$ cat config.mk
export PLATFORM = asap7
export DESIGN_NAME = uart_rx_ovs
export DESIGN_NICKNAME = d
export VERILOG_FILES = /design/src/rtl/uart_rx_ovs.sv
export SDC_FILE = /design/constraint.sdc
export NUM_CORES = 1
export LEC_CHECK = 0
export BUFFER_PORTS_ARGS = -buffer_cell BUFx2_ASAP7_75t_R
export CAP_MARGIN = 20
export CORE_ASPECT_RATIO = 0.7
export CORE_MARGIN = 0.5
export CORE_UTILIZATION = 50
export CORNER = TC
export CTS_CLUSTER_SIZE = 40
export DETAILED_ROUTE_END_ITERATION = 8
export PLACE_DENSITY_LB_ADDON = 0.25
export SKIP_LAST_GASP = 1
export SYNTH_ARGS = -nofsm -noshare
export SYNTH_HDL_FRONTEND = slang
export SYNTH_SLANG_ARGS = --single-unit
$ cat constraint.sdc
# times in ps, capacitances in fF
create_clock -name clk -period 570 [get_ports clk]
set_input_delay 57 -clock clk [delete_from_list [all_inputs] [get_ports clk]]
set_output_delay 57 -clock clk [all_outputs]
set_load 1 [all_outputs]
$ cat src/rtl/uart_rx_ovs.sv
// UART receiver driven by a 16x (OVS) oversampling tick from uart_baudgen.
// Optional parity check is enabled with `define UART_RX_PARITY_EN.
module uart_rx_ovs #(
    parameter int DBIT    = 8,
    parameter int OVS     = 16,
    parameter int SB_TICK = 16
) (
    input  logic            clk,
    input  logic            reset,
    input  logic            s_tick,
    input  logic            rx,
`ifdef UART_RX_PARITY_EN
    input  logic            parity_odd,
    output logic            parity_err,
`endif
    output logic [DBIT-1:0] rx_dout,
    output logic            rx_done,
    output logic            frame_err,
    output logic            busy
);

    typedef enum logic [2:0] {
        IDLE,
        START,
        DATA,
        PARITY,
        STOP
    } state_t;

    localparam logic [5:0] S_HALF = 6'(OVS / 2 - 1);
    localparam logic [5:0] S_BIT  = 6'(OVS - 1);
    localparam logic [5:0] S_STOP = 6'(SB_TICK - 1);
    localparam logic [2:0] N_LAST = 3'(DBIT - 1);

    state_t            state;
    logic [5:0]        s;
    logic [2:0]        n;
    logic [DBIT-1:0]   shreg;
    logic              rx_m;
    logic              rx_s;
`ifdef UART_RX_PARITY_EN
    logic              pbit;
`endif

    // Two-flop synchroniser; resets to the idle (high) line level
    always_ff @(posedge clk or negedge reset) begin
        if (!reset) begin
            rx_m <= 1'b1;
            rx_s <= 1'b1;
        end else begin
            rx_m <= rx;
            rx_s <= rx_m;
        end
    end

    // Frame FSM: mid-bit sampling, LSB first, registered strobes
    always_ff @(posedge clk or negedge reset) begin
        if (!reset) begin
            state     <= IDLE;
            s         <= '0;
            n         <= '0;
            shreg     <= '0;
            rx_dout   <= '0;
            rx_done   <= 1'b0;
            frame_err <= 1'b0;
            busy      <= 1'b0;
`ifdef UART_RX_PARITY_EN
            pbit       <= 1'b0;
            parity_err <= 1'b0;
`endif
        end else begin
            rx_done   <= 1'b0;
            frame_err <= 1'b0;
`ifdef UART_RX_PARITY_EN
            parity_err <= 1'b0;
`endif
            unique case (state)
                IDLE: begin
                    if (!rx_s) begin
                        state <= START;
                        s     <= '0;
                        busy  <= 1'b1;
                    end
                end
                START: begin
                    if (s_tick) begin
                        if (s == S_HALF) begin
                            if (!rx_s) begin
                                state <= DATA;
                                s     <= '0;
                                n     <= '0;
                            end else begin
                                state <= IDLE;
                                busy  <= 1'b0;
                            end
                        end else begin
                            s <= s + 6'd1;
                        end
                    end
                end
                DATA: begin
                    if (s_tick) begin
                        if (s == S_BIT) begin
                            s     <= '0;
                            shreg <= {rx_s, shreg[DBIT-1:1]};
                            if (n == N_LAST) begin
`ifdef UART_RX_PARITY_EN
                                state <= PARITY;
`else
                                state <= STOP;
`endif
                            end else begin
                                n <= n + 3'd1;
                            end
                        end else begin
                            s <= s + 6'd1;
                        end
                    end
                end
`ifdef UART_RX_PARITY_EN
                PARITY: begin
                    if (s_tick) begin
                        if (s == S_BIT) begin
                            pbit  <= rx_s;
                            s     <= '0;
                            state <= STOP;
                        end else begin
                            s <= s + 6'd1;
                        end
                    end
                end
`endif
                STOP: begin
                    if (s_tick) begin
                        if (s == S_STOP) begin
                            rx_dout   <= shreg;
                            rx_done   <= 1'b1;
                            frame_err <= ~rx_s;
`ifdef UART_RX_PARITY_EN
                            parity_err <= ((^shreg) ^ pbit) != parity_odd;
`endif
                            state     <= IDLE;
                            busy      <= 1'b0;
                        end else begin
                            s <= s + 6'd1;
                        end
                    end
                end
                default: begin
                    state <= IDLE;
                    busy  <= 1'b0;
                end
            endcase
        end
    end

endmodule

Word-level counts from Yosys, hierarchy flattened
Cells that the tools add are included.
{ "word_totals": {"reg_bits": 33, "word_cells": 79, "output_inout_bits": 11} }
{ "classes": {"n_bitwise": 2, "n_mux": 38, "n_reduce_logical": 9, "eq_ne": 18, "add_sub_neg": 2} }
{ "op_table": {"columns": ["op", "n"], "rows": [
  ["3-bit two-way mux", 14],
  ["6-bit two-way mux", 7],
  ["2-bit inequality test, second input constant", 12],
  ["6-bit one-hot mux with 4 select lines", 1],
  ["7-bit AND reduction", 2],
  ["1-bit two-way mux", 12],
  ["3-bit one-hot mux with 4 select lines", 1],
  ["8-bit AND reduction", 1],
  ["6-bit by 1-bit adder with 6-bit output, second input constant", 1],
  ["3-bit == test, second input constant", 2],
  ["6-bit by 3-bit == test with 1-bit output, second input constant", 1],
  ["6-bit by 4-bit == test with 1-bit output, second input constant", 1],
  ["3-bit one-hot mux with 2 select lines", 1],
  ["3-bit AND reduction", 2],
  ["5-bit AND reduction", 1],
  ["1-bit one-hot mux with 4 select lines", 1],
  ["4-bit nonzero test", 1],
  ["3-bit by 1-bit adder with 3-bit output, second input constant", 1],
  ["3-bit by 1-bit == test with 1-bit output, second input constant", 1],
  ["3-bit by 2-bit == test with 1-bit output, second input constant", 1],
  ["3-bit zero test", 1],
  ["2-bit two-way mux", 1],
  ["1-bit inverter", 2],
  ["2-bit nonzero test", 1]
]} }

Longest topological paths before layout
Gate-level depths: netlist (run 1).
{ "logic_depth": {"depth_word": 5, "mapped_depth": 8, "ltp_nobuf": 5} }

Worst setup path before layout (run 1)
OpenSTA, ideal clock, no wires.
{ "synth_timing": {"kind": "register to register", "startpoint": "reg s[1]", "endpoint": "reg shreg[7]", "setup_time_ps": 18.8, "t_required_ps": 551.2, "t_arrival_ps": 264.8, "n_path_buf": 2, "period_less_slack_ps": 283.6, "setup_slack_ps": 286.4, "stages_incl_launch_ff": 8, "cell_sequence": "DFFASRHQNx1 OR3x1 OR3x1 BUFx6f OR3x1 BUFx3 NAND2x1 OA21x2"} }
{ "synth_between": {"elab_chain_cells": 2} }
{ "synth_lines": {"columns": ["element", "line_no", "text"], "rows": [
  ["start: declaration", "36", "logic [5:0] s;"],
  ["start signal: assignment", "97", "s <= s + 6'd1;"],
  ["start signal: assignment", "116", "s <= s + 6'd1;"],
  ["start signal: assignment", "145", "s <= s + 6'd1;"],
  ["6-bit by 4-bit == test with 1-bit output", "103", "if (s == S_BIT) begin"],
  ["3-bit AND reduction (no source line)", null, null],
  ["end signal: assignment", "105", "shreg <= {rx_s, shreg[DBIT-1:1]};"],
  ["end: declaration", "38", "logic [DBIT-1:0] shreg;"]
]} }
No other way between the ends.
A chain may end at the register's enable or synchronous reset.

Final worst setup path (run 1)
{ "layout_timing": {"startpoint": "reg s[0]", "endpoint": "reg shreg[7]"} }
The elaborated chain is that of the path after synthesis.

==> flow_metrics.py, run 1 <==
metrics = {
    "clock_network": {
        "number_of_buffers_created_by_cts": 5,
        "root_buffer": "BUFx2_ASAP7_75t_R",
        "clk_path_buf_depth": 2,
        "cts-resized-gates": 0,
        "cts_tree": "built",
        "cts.sink_count": 33,
        "cts_setup_buffers": 0,
        "htreeDepth": 2,
        "post_cts_hold_buffer_count": 0,
        "worstSkewPairLatency_ps": 51,
        "clock_pin_transition_on_the_worst_setup_and_hold_timing_paths_ps": 30,
    },
    "synthesis": {
        "seq_area_frac_synth_pct": 46.6,
        "syn-instance-count": 183,
        "synth.cell_area_um2": 26.8,
        "dominantRegCellSynth": "DFFASRHQNx1_ASAP7_75t_R",
        "synth-warning-count": 1,
        "ys_seq_elements": 33,
        "async_flop_share_pct": 100,
        "netlist-cell-type-count": 33,
        "syn-mean-instance-area_um2": 0.147,
    },
    "outcome": {
        "run_status": "finished clean",
    },
    "critical_path": {
        "rr_worst_depth": 5,
        "criticalPathCategory": "flip-flop to flip-flop",
        "cp.required_ps": 604,
        "sort_of_element_at_the_start_of_the_critical_path": "flip-flop",
        "critPathArrivalTime_ps": 366,
        "top_fanout_value_on_the_critical_path": 9,
        "startpoint": "s[0]",
        "critical_path.reg2reg.startpoint": "s[0]",
        "crit_path_end_kind": "flip-flop",
    },
    "detailed_routing": {
        "ant_nets": 0,
        "drt-pass1-iter-count": 3,
        "wl_m3_um": 181,
        "drt-m2-wl_um": 183,
        "totalWireLength_um": 417,
        "drt_drc_violations_left": 0,
        "drt-wirelength-per-cell_um": 1.54,
        "detailedRoute.firstIterationViolations": 54,
        "route.vias.total": 1799,
        "dr_wl_m4_um": 44,
        "post_drt_via_cell_ratio": 6.64,
        "top_layer": "M5",
    },
    "power_and_ir_drop": {
        "sequentialPowerShare_pct": 38.8,
        "powerDensity_mw_per_mm2": 7550,
        "p_leak_nw": 20.1,
        "p_sw_share_pct": 41.5,
        "p_comb_share_pct": 44.5,
        "p_sw_uw": 95.0,
        "cellInternalPower_uw": 134,
        "fin_total_pwr_uw": 229,
        "share_clk_of_total_power_pct": 16.8,
        "worst_ir_drop_vdd_mv": 2.72,
    },
    "finish": {
        "fillers": 284,
        "finalNonFillerCells": 271,
        "final_layout_size_suffix_gt1_share_pct": 26.0,
        "num-nets-final": 231,
        "n_antenna_cell": 0,
        "flow.area_growth_from_synthesis_pct": 12.9,
        "final_design_area_no_fill_um2": 30.3,
        "layout_common_cells": "33 x DFFASRHQNx1_ASAP7_75t_R, 33 x TIEHIx1_ASAP7_75t_R, 24 x INVx1_ASAP7_75t_R",
    },
    "sta": {
        "timing.final.crit_period_ps": 332,
        "finalHoldViolCount": 0,
        "slew_violations": 0,
        "fmax_mhz": 3010,
        "finalCritPeriodShare_pct": 58.2,
        "max_slew.worst_pin.slew_ps": 145,
        "final.setup.tns_ps": 0,
        "maxSlewHeadroom_pct": 54.8,
        "fin_worst_skew_ps": 4.14,
        "setup-violations-final": 0,
        "rsz0062_at_grt": "false",
    },
    "die": {
        "num_io_pins": 15,
        "starting_density_of_the_core_pct": 51.9,
        "fp.dieH_um": 7.13,
        "core_um2": 51.6,
        "die_x_um": 9.75,
        "floorplan.die_area_um2": 69.5,
        "floorplan.rows": 22,
    },
    "placed_design": {
        "gp_routability_congestion": 0.495,
        "io_buffer_count": 14,
        "dpl.cell_count": 263,
        "placed_cell_area_um2": 29.6,
        "place_hpwl_um": 306,
    },
    "global_routing": {
        "grt_start_max_net_pins": 34,
        "track_usage_pct": 8.10,
        "first_pass_grt_wire_length_um": 706,
        "globalRoute.totalOverflow": 0,
        "grt_pass1_vias": 1468,
    },
    "min_path": {
        "worst_hold_path.num_cells": 2,
        "hold_path_startpoint": "rx",
        "hold_path_class": "input port to flip-flop",
    },
    "job": {
        "maxCapViolCount": 0,
    },
}
## final timing paths
path / to / slack, ps
setup / recovery: shreg[7] / 238
hold / removal: rx_m / 19
setup reg to reg: shreg[7] / 238
hold reg to reg: rx_s / 46
max in group asynchronous: rx_s / 479
min in group asynchronous: shreg[2] / 25
## cells in the mapped netlist (2+ instances only)
library cell             instances  area [um2]
AND4x1_ASAP7_75t_R               3       0.306
AO22x2_ASAP7_75t_R               2       0.292
NAND2x1_ASAP7_75t_R             14        1.22
AO21x1_ASAP7_75t_R               5       0.437
BUFx6f_ASAP7_75t_R               2       0.292
OR3x1_ASAP7_75t_R               10       0.875
AND3x1_ASAP7_75t_R              11       0.962
OR4x1_ASAP7_75t_R                6       0.612
BUFx3_ASAP7_75t_R                5       0.437
INVx1_ASAP7_75t_R               24        1.05
OAI22x1_ASAP7_75t_R              3       0.437
AND2x2_ASAP7_75t_R              12        1.05
AOI221x1_ASAP7_75t_R             3       0.612
DFFASRHQNx1_ASAP7_75t_R         33        12.5
OA21x2_ASAP7_75t_R              14        1.43
AO32x1_ASAP7_75t_R               2       0.233
NOR2x1_ASAP7_75t_R               4       0.350
NOR3x1_ASAP7_75t_R               2       0.321
AOI21x1_ASAP7_75t_R              8       0.933
BUFx2_ASAP7_75t_R                3       0.219
AOI22x1_ASAP7_75t_R              3       0.437
OA211x2_ASAP7_75t_R              3       0.350
## registers in the layout, summed over array words and instances, names as in the netlist
name and count:
n 3, busy 1, rx_dout 8, frame_err 1, state 3, rx_m 1
rx_s 1, shreg 8, rx_done 1, s 6
## stage by stage
stage               utilization (%)  hold WS, ps  setup WS (ps)
floorplan                         -         30.3            286
global placement               57.3         46.7            247
detailed placement             57.3         47.8            245
CTS                            58.5         1.27            240
global route                   58.6         15.0            228
finish                         58.6         18.9            238
## power by group through the flow
stage,combinational [mW],sequential (mW),clock (mW)
2_1_floorplan,0.0973,0.0824,0
3_3_place_gp,0.100,0.0902,0
3_5_place_dp,0.101,0.0905,0
4_1_cts,0.101,0.0886,0.0390
5_1_grt,0.107,0.0899,0.0411
6_report,0.102,0.0887,0.0383
## worst max-delay path, cell delays in order (launching register included)
cell,delay (ps)
DFFASRHQNx1_ASAP7_75t_R,91
OR3x1_ASAP7_75t_R,48
OR3x1_ASAP7_75t_R,56
OR3x1_ASAP7_75t_R,71
NAND2x1_ASAP7_75t_R,22
OA21x2_ASAP7_75t_R,24
## per-layer routing
layer	vias up	GRT usage [%]
M6	0	0
M1	687	-
M4	13	2.70
M2	991	22.5
M3	108	12.8
M5	0	2.24
M7	-	0
## cells by family after synthesis
| family | share of synthesized area [%] |
|---|---|
| buffers and inverters | 7.45 |
| XOR/XNOR | 1.20 |
| flip-flops | 46.6 |
| other | 0.163 |
| AND/OR/NAND/NOR | 22.6 |
| AO/OA/AOI/OAI | 22.0 |
## cell type report
class                      count  area, um2  area share (%)
clock buffer                   6      0.539            1.78
clock inverter                 1     0.0875           0.289
inverter                      24       1.05            3.47
multi-input combinational    115       12.3            40.5
sequential                    33       12.5            41.3
tap                           44       1.28            4.24
tie                           33       1.44            4.77
timing repair buffer          15       1.09            3.61
No activity file was read; power rests on OpenSTA's default activity.
==> inputs of run 2 (changes only) <==
ABC_AREA = 1   (was not set)
clock period = 290 ps   (was 570 ps; I/O delays follow)
==> flow_metrics.py, run 2 <==
metrics = {
    "detailed_routing": {
        "detailedRoute.firstIterationViolations": 18,
        "ant_nets": 0,
        "wl_m3_um": 200,
        "totalWireLength_um": 479,
        "drt-wirelength-per-cell_um": 1.39,
        "route.vias.total": 2047,
        "dr_wl_m4_um": 40,
        "drt-m2-wl_um": 228,
        "drt_drc_violations_left": 0,
        "post_drt_via_cell_ratio": 5.93,
        "drt-pass1-iter-count": 2,
    },
    "outcome": {
        "run_status": "finished clean",
    },
    "clock_network": {
        "clock_pin_transition_on_the_worst_setup_and_hold_timing_paths_ps": 31,
        "worstSkewPairLatency_ps": 51,
        "cts.sink_count": 33,
        "number_of_buffers_created_by_cts": 5,
        "clk_path_buf_depth": 2,
        "root_buffer": "BUFx2_ASAP7_75t_R",
        "htreeDepth": 2,
        "cts_tree": "built",
    },
    "synthesis": {
        "yosysTopAreaCell": "DFFASRHQNx1_ASAP7_75t_R",
        "syn-mean-instance-area_um2": 0.139,
        "ys_top_cells_by_area": "DFFASRHQNx1_ASAP7_75t_R 39%, NAND2x1_ASAP7_75t_R 9.1%, OAI21x1_ASAP7_75t_R 8.4%, NOR2x1_ASAP7_75t_R 8.3%, NAND3x1_ASAP7_75t_R 5.6%",
        "ys_seq_elements": 33,
        "netlist-cell-type-count": 29,
        "seq_area_frac_synth_pct": 39.4,
        "async_flop_share_pct": 100,
        "syn-instance-count": 229,
        "synth-warning-count": 1,
        "post_synth_most_frequent_cells": "33 x DFFASRHQNx1_ASAP7_75t_R, 33 x NAND2x1_ASAP7_75t_R, 30 x NOR2x1_ASAP7_75t_R",
        "netlist.area_leader.share_pct": 39.4,
        "synth.cell_area_um2": 31.8,
        "dominantRegCellSynth": "DFFASRHQNx1_ASAP7_75t_R",
    },
    "sta": {
        "setup-violations-final": 0,
        "timing.final.crit_period_ps": 279,
        "slew_violations": 0,
        "finalCritPeriodShare_pct": 96.1,
        "fmax_mhz": 3590,
        "finalHoldViolCount": 0,
        "max_slew.worst_pin.slew_ps": 149,
        "fin_worst_skew_ps": 3.92,
        "hold_slack_ps": 7.16,
        "maxSlewHeadroom_pct": 53.3,
        "rsz0062_at_grt": "true",
    },
    "global_routing": {
        "grt_start_max_net_pins": 34,
        "globalRoute.totalOverflow": 0,
        "grt_pass1_vias": 1730,
        "track_usage_pct": 7.81,
        "first_pass_grt_wire_length_um": 789,
    },
    "critical_path": {
        "r2r_end": "s[1]",
        "rr_worst_depth": 8,
        "critPathCapture": "s[1]",
        "setup.reg_to_reg.worst_slack_ps": 11,
        "criticalPathCategory": "flip-flop to flip-flop",
        "crit_path_end_kind": "flip-flop",
        "top_fanout_value_on_the_critical_path": 8,
        "critPathArrivalTime_ps": 314,
        "critical_path.reg2reg.startpoint": "state[0]",
        "cp.required_ps": 325,
        "startpoint": "state[0]",
        "sort_of_element_at_the_start_of_the_critical_path": "flip-flop",
    },
    "finish": {
        "layout_top_registers": "rx_dout (8), shreg (8), s (6)",
        "layout_common_cells": "33 x NAND2x1_ASAP7_75t_R, 33 x DFFASRHQNx1_ASAP7_75t_R, 33 x TIEHIx1_ASAP7_75t_R",
        "num-nets-final": 300,
        "n_antenna_cell": 0,
        "final_core_util_pct": 61.0,
        "final-seq-area_um2": 12.5,
        "final_layout_size_suffix_gt1_share_pct": 22.6,
        "fillers": 341,
        "flow.area_growth_from_synthesis_pct": 17.6,
        "footprint_of_the_multi_input_gates_um2": 16.9,
    },
    "placed_design": {
        "place_hpwl_um": 372,
        "gp_routability_congestion": 0.542,
        "io_buffer_count": 14,
    },
    "power_and_ir_drop": {
        "worst_ir_drop_vdd_mv": 4.69,
        "p_leak_nw": 27.1,
        "powerDensity_mw_per_mm2": 15800,
    },
    "die": {
        "num_io_pins": 15,
        "starting_density_of_the_core_pct": 51.9,
        "floorplan.rows": 24,
        "floorplan.die_area_um2": 80.7,
        "core_um2": 61.2,
        "die_x_um": 10.5,
        "fp.dieH_um": 7.67,
    },
    "job": {
        "maxCapViolCount": 0,
    },
    "min_path": {
        "hold_path_class": "input port to flip-flop",
    },
}
run 2: cell types whose count changed after synthesis, sizes merged, moves of 10 or more:
cell,previous run,this run
NOR2,4,37
NAND2,14,37
OAI21,1,23
AO21,5,20
NAND3,1,12
OA21,14,3
AND3,11,1
run 2: logic make-up (layout without fill, tap and decap cells):
kind of cell	Yosys count	count (layout)	share of synthesized area, %
other cells	1	33	0.138
buf+inv	39	75	7.39
simple gates	94	94	31.7
xor+xnor	2	2	1.01
flops	33	33	39.4
compound gates	60	60	20.3
run 2: per-stage QoR:
step	setup TNS, ps	setup slack, ps	std cells	area [um2]	power, mW
6_report	0	11.3	345	37.3	0.589
5_1_grt	-0.152	-0.152	345	37.3	0.612
4_1_cts	0	4.90	340	36.9	0.582
3_5_place_dp	0	8.27	330	36.1	0.502
3_3_place_gp	0	8.65	330	36.1	0.501
2_1_floorplan	0	18.5	261	33.2	0.461
run 2: cell type report:
class	count	share of cell area, %
Tap cell	48	3.75
Sequential cell	33	33.5
Clock buffer	7	1.64
Tie cell	33	3.87
Clock inverter	1	0.195
Timing Repair Buffer	34	7.61
Multi-Input combinational cell	156	45.1
Inverter	33	4.30
run 2: how the worst min path moves through the flow:
stage,startpoint,end,cells after the start
floorplan,reset,rx_m,0
global placement,rx,rx_m,1
detailed placement,rx,rx_m,1
CTS,reset,s[2],1
global route,rx,rx_m,3
finish,rx,rx_m,3
run 2: per-layer routing:
layer  share of wire, %  GRT usage (%)
M5                  1.9           1.84
M2                   48           22.3
M3                   42           12.1
M4                  8.4           2.32
M6                    0              0
M7                    0              0
run 2: what timing repair did:
item                       4_1_cts  5_1_grt
gates resized for setup          0        0
hold endpoints to repair         1        4
setup buffers                    0        4
setup endpoints to repair        0       13
hold buffers                     2        1
run 2: report_power, final:
part           total, mW  switching, mW  leakage [nW]  internal, mW
Clock             0.0799         0.0461         0.725        0.0338
Combinational      0.360          0.226          20.9         0.134
Sequential         0.149         0.0209          5.44         0.128
run 2: critical path: stages (launching register included):
cell	delay [ps]
DFFASRHQNx1_ASAP7_75t_R	63
BUFx6f_ASAP7_75t_R	24
NAND2x2_ASAP7_75t_R	14
NOR2x2_ASAP7_75t_R	36
INVx6_ASAP7_75t_R	19
AOI21x1_ASAP7_75t_R	29
NOR2x2_ASAP7_75t_R	28
OR2x2_ASAP7_75t_R	33
NAND2x2_ASAP7_75t_R	12
==> inputs of run 3 (changes only) <==
CORE_UTILIZATION = 54   (was 50)
PLACE_DENSITY = 0.74   (was not set)
PLACE_DENSITY_LB_ADDON = not set   (was 0.25)
clock period = 345 ps   (was 290 ps; I/O delays follow)
==> flow_metrics.py, run 3 (same netlist as run 2, synthesis figures left out) <==
metrics = {
    "detailed_routing": {
        "ant_nets": 0,
        "post_drt_via_cell_ratio": 6.25,
        "detailedRoute.firstIterationViolations": 30,
        "drt_drc_violations_left": 0,
        "totalWireLength_um": 487,
        "drt-wirelength-per-cell_um": 1.49,
        "dr_wl_m4_um": 41,
        "route.vias.total": 2044,
        "drt-m2-wl_um": 216,
        "drt-pass1-iter-count": 3,
        "wl_m3_um": 220,
    },
    "die": {
        "num_io_pins": 15,
        "starting_density_of_the_core_pct": 56.4,
        "die_x_um": 10.2,
        "floorplan.rows": 23,
        "fp.dieH_um": 7.42,
        "floorplan.die_area_um2": 75.4,
        "core_um2": 56.3,
    },
    "critical_path": {
        "critPathArrivalTime_ps": 334,
        "cp.depth": 7,
        "crit_path_end_kind": "flip-flop",
        "critical_path.top_delay_family": "simple AND/OR/NAND/NOR gates",
        "path_cells": "NAND2x1, NOR2x2, NAND2x1, OAI21x1, NOR2x1, NAND3x1, NAND2x1",
        "sort_of_element_at_the_start_of_the_critical_path": "flip-flop",
        "critical_path.most_common_cell": "NAND2x1_ASAP7_75t_R",
        "critical_path_buf_inv_count": 0,
        "cp.required_ps": 379,
        "rr_worst_depth": 7,
        "critical-path-max-stage-delay_ps": 95,
        "top_fanout_value_on_the_critical_path": 6,
        "slowest_stage": "DFFASRHQNx1_ASAP7_75t_R",
        "criticalPathCategory": "flip-flop to flip-flop",
    },
    "clock_network": {
        "cts_setup_buffers": 0,
        "clk_path_buf_depth": 2,
        "number_of_buffers_created_by_cts": 5,
        "cts.sink_count": 33,
        "cts_tree": "built",
        "root_buffer": "BUFx2_ASAP7_75t_R",
        "clock_pin_transition_on_the_worst_setup_and_hold_timing_paths_ps": 32,
        "htreeDepth": 2,
        "cts-resized-gates": 0,
        "worstSkewPairLatency_ps": 52,
    },
    "global_routing": {
        "grt_pass1_vias": 1865,
        "first_pass_grt_wire_length_um": 840,
        "globalRoute.totalOverflow": 0,
        "grt_start_max_net_pins": 34,
        "track_usage_pct": 8.70,
    },
    "placed_design": {
        "gp_routability_congestion": 0.554,
        "pre_cts_slack_ps": 46.9,
        "io_buffer_count": 14,
        "place_hpwl_um": 371,
    },
    "sta": {
        "setup_slack_ps": 45.8,
        "maxSlewHeadroom_pct": 53.7,
        "fin_worst_skew_ps": 4.25,
        "slew_violations": 0,
        "finalHoldViolCount": 0,
        "timing.final.crit_period_ps": 299,
        "final.setup.tns_ps": 0,
        "fmax_mhz": 3340,
        "max_slew.worst_pin.slew_ps": 148,
        "rsz0062_at_grt": "false",
        "finalCritPeriodShare_pct": 86.7,
        "setup-violations-final": 0,
    },
    "finish": {
        "flow.area_growth_from_synthesis_pct": 12.7,
        "n_antenna_cell": 0,
        "num-nets-final": 284,
        "final_layout_size_suffix_gt1_share_pct": 18.1,
        "layout_common_cells": "33 x NAND2x1_ASAP7_75t_R, 33 x DFFASRHQNx1_ASAP7_75t_R, 33 x TIEHIx1_ASAP7_75t_R",
        "fillers": 319,
        "layout_top_registers": "rx_dout (8), shreg (8), s (6)",
    },
    "power_and_ir_drop": {
        "powerDensity_mw_per_mm2": 13100,
        "p_leak_nw": 24.6,
        "worst_ir_drop_vdd_mv": 4.82,
        "fin_total_pwr_uw": 470,
    },
    "outcome": {
        "run_status": "finished clean",
    },
    "job": {
        "maxCapViolCount": 0,
    },
    "min_path": {
        "hold_path_class": "input port to async pin",
    },
}
-- run 3: cell type report --
class,instances,area (um2),area share (%)
sequential,33,12.5,35.0
tie,33,1.44,4.03
clock inverter,1,0.0729,0.204
tap,46,1.34,3.75
timing repair buffer,18,1.34,3.75
clock buffer,7,0.612,1.71
multi-input combinational,156,16.9,47.1
inverter,33,1.60,4.48
-- run 3: what timing repair did --
item                                    4_1_cts  5_1_grt
endpoints found under the hold margin         1        0
endpoints found under the setup margin        0        0
hold buffers                                  2        0
-- run 3: layer usage --
metal / vias up / global-route usage, % / share of wire [%]
M1: 792 / - / -
M3: 104 / 14.8 / 45
M2: 1132 / 24.0 / 44
M4: 16 / 2.25 / 8.4
M5: 0 / 2.35 / 1.8
M6: 0 / 0 / 0
M7: - / 0 / 0
-- run 3: path summary, 6_finish.rpt --
path	to	from	slack, ps
worst max-delay path	n[2]	state[2]	46
worst min register to register	rx_s	rx_m	47
min in group clk	rx_m	rx	11
max in group asynchronous	rx_s	reset	277
worst min-delay path	s[0]	reset	3
worst max register to register	n[2]	state[2]	46
-- run 3: metrics by stage --
stage          std cells  hold slack (ps)  utilization (%)  cell area [um2]
5_1_grt              327             4.54             63.5             35.8
2_1_floorplan        261             7.83                -             33.2
6_report             327             2.55             63.5             35.8
3_5_place_dp         317             40.0             62.0             34.9
4_1_cts              327             4.85             63.5             35.8
3_3_place_gp         317             40.0             62.0             34.9
-- run 3: report_power, final --
| part | internal [mW] | switching, mW |
|---|---|---|
| combinational | 0.0909 | 0.178 |
| clock | 0.0284 | 0.0390 |
| sequential | 0.108 | 0.0265 |
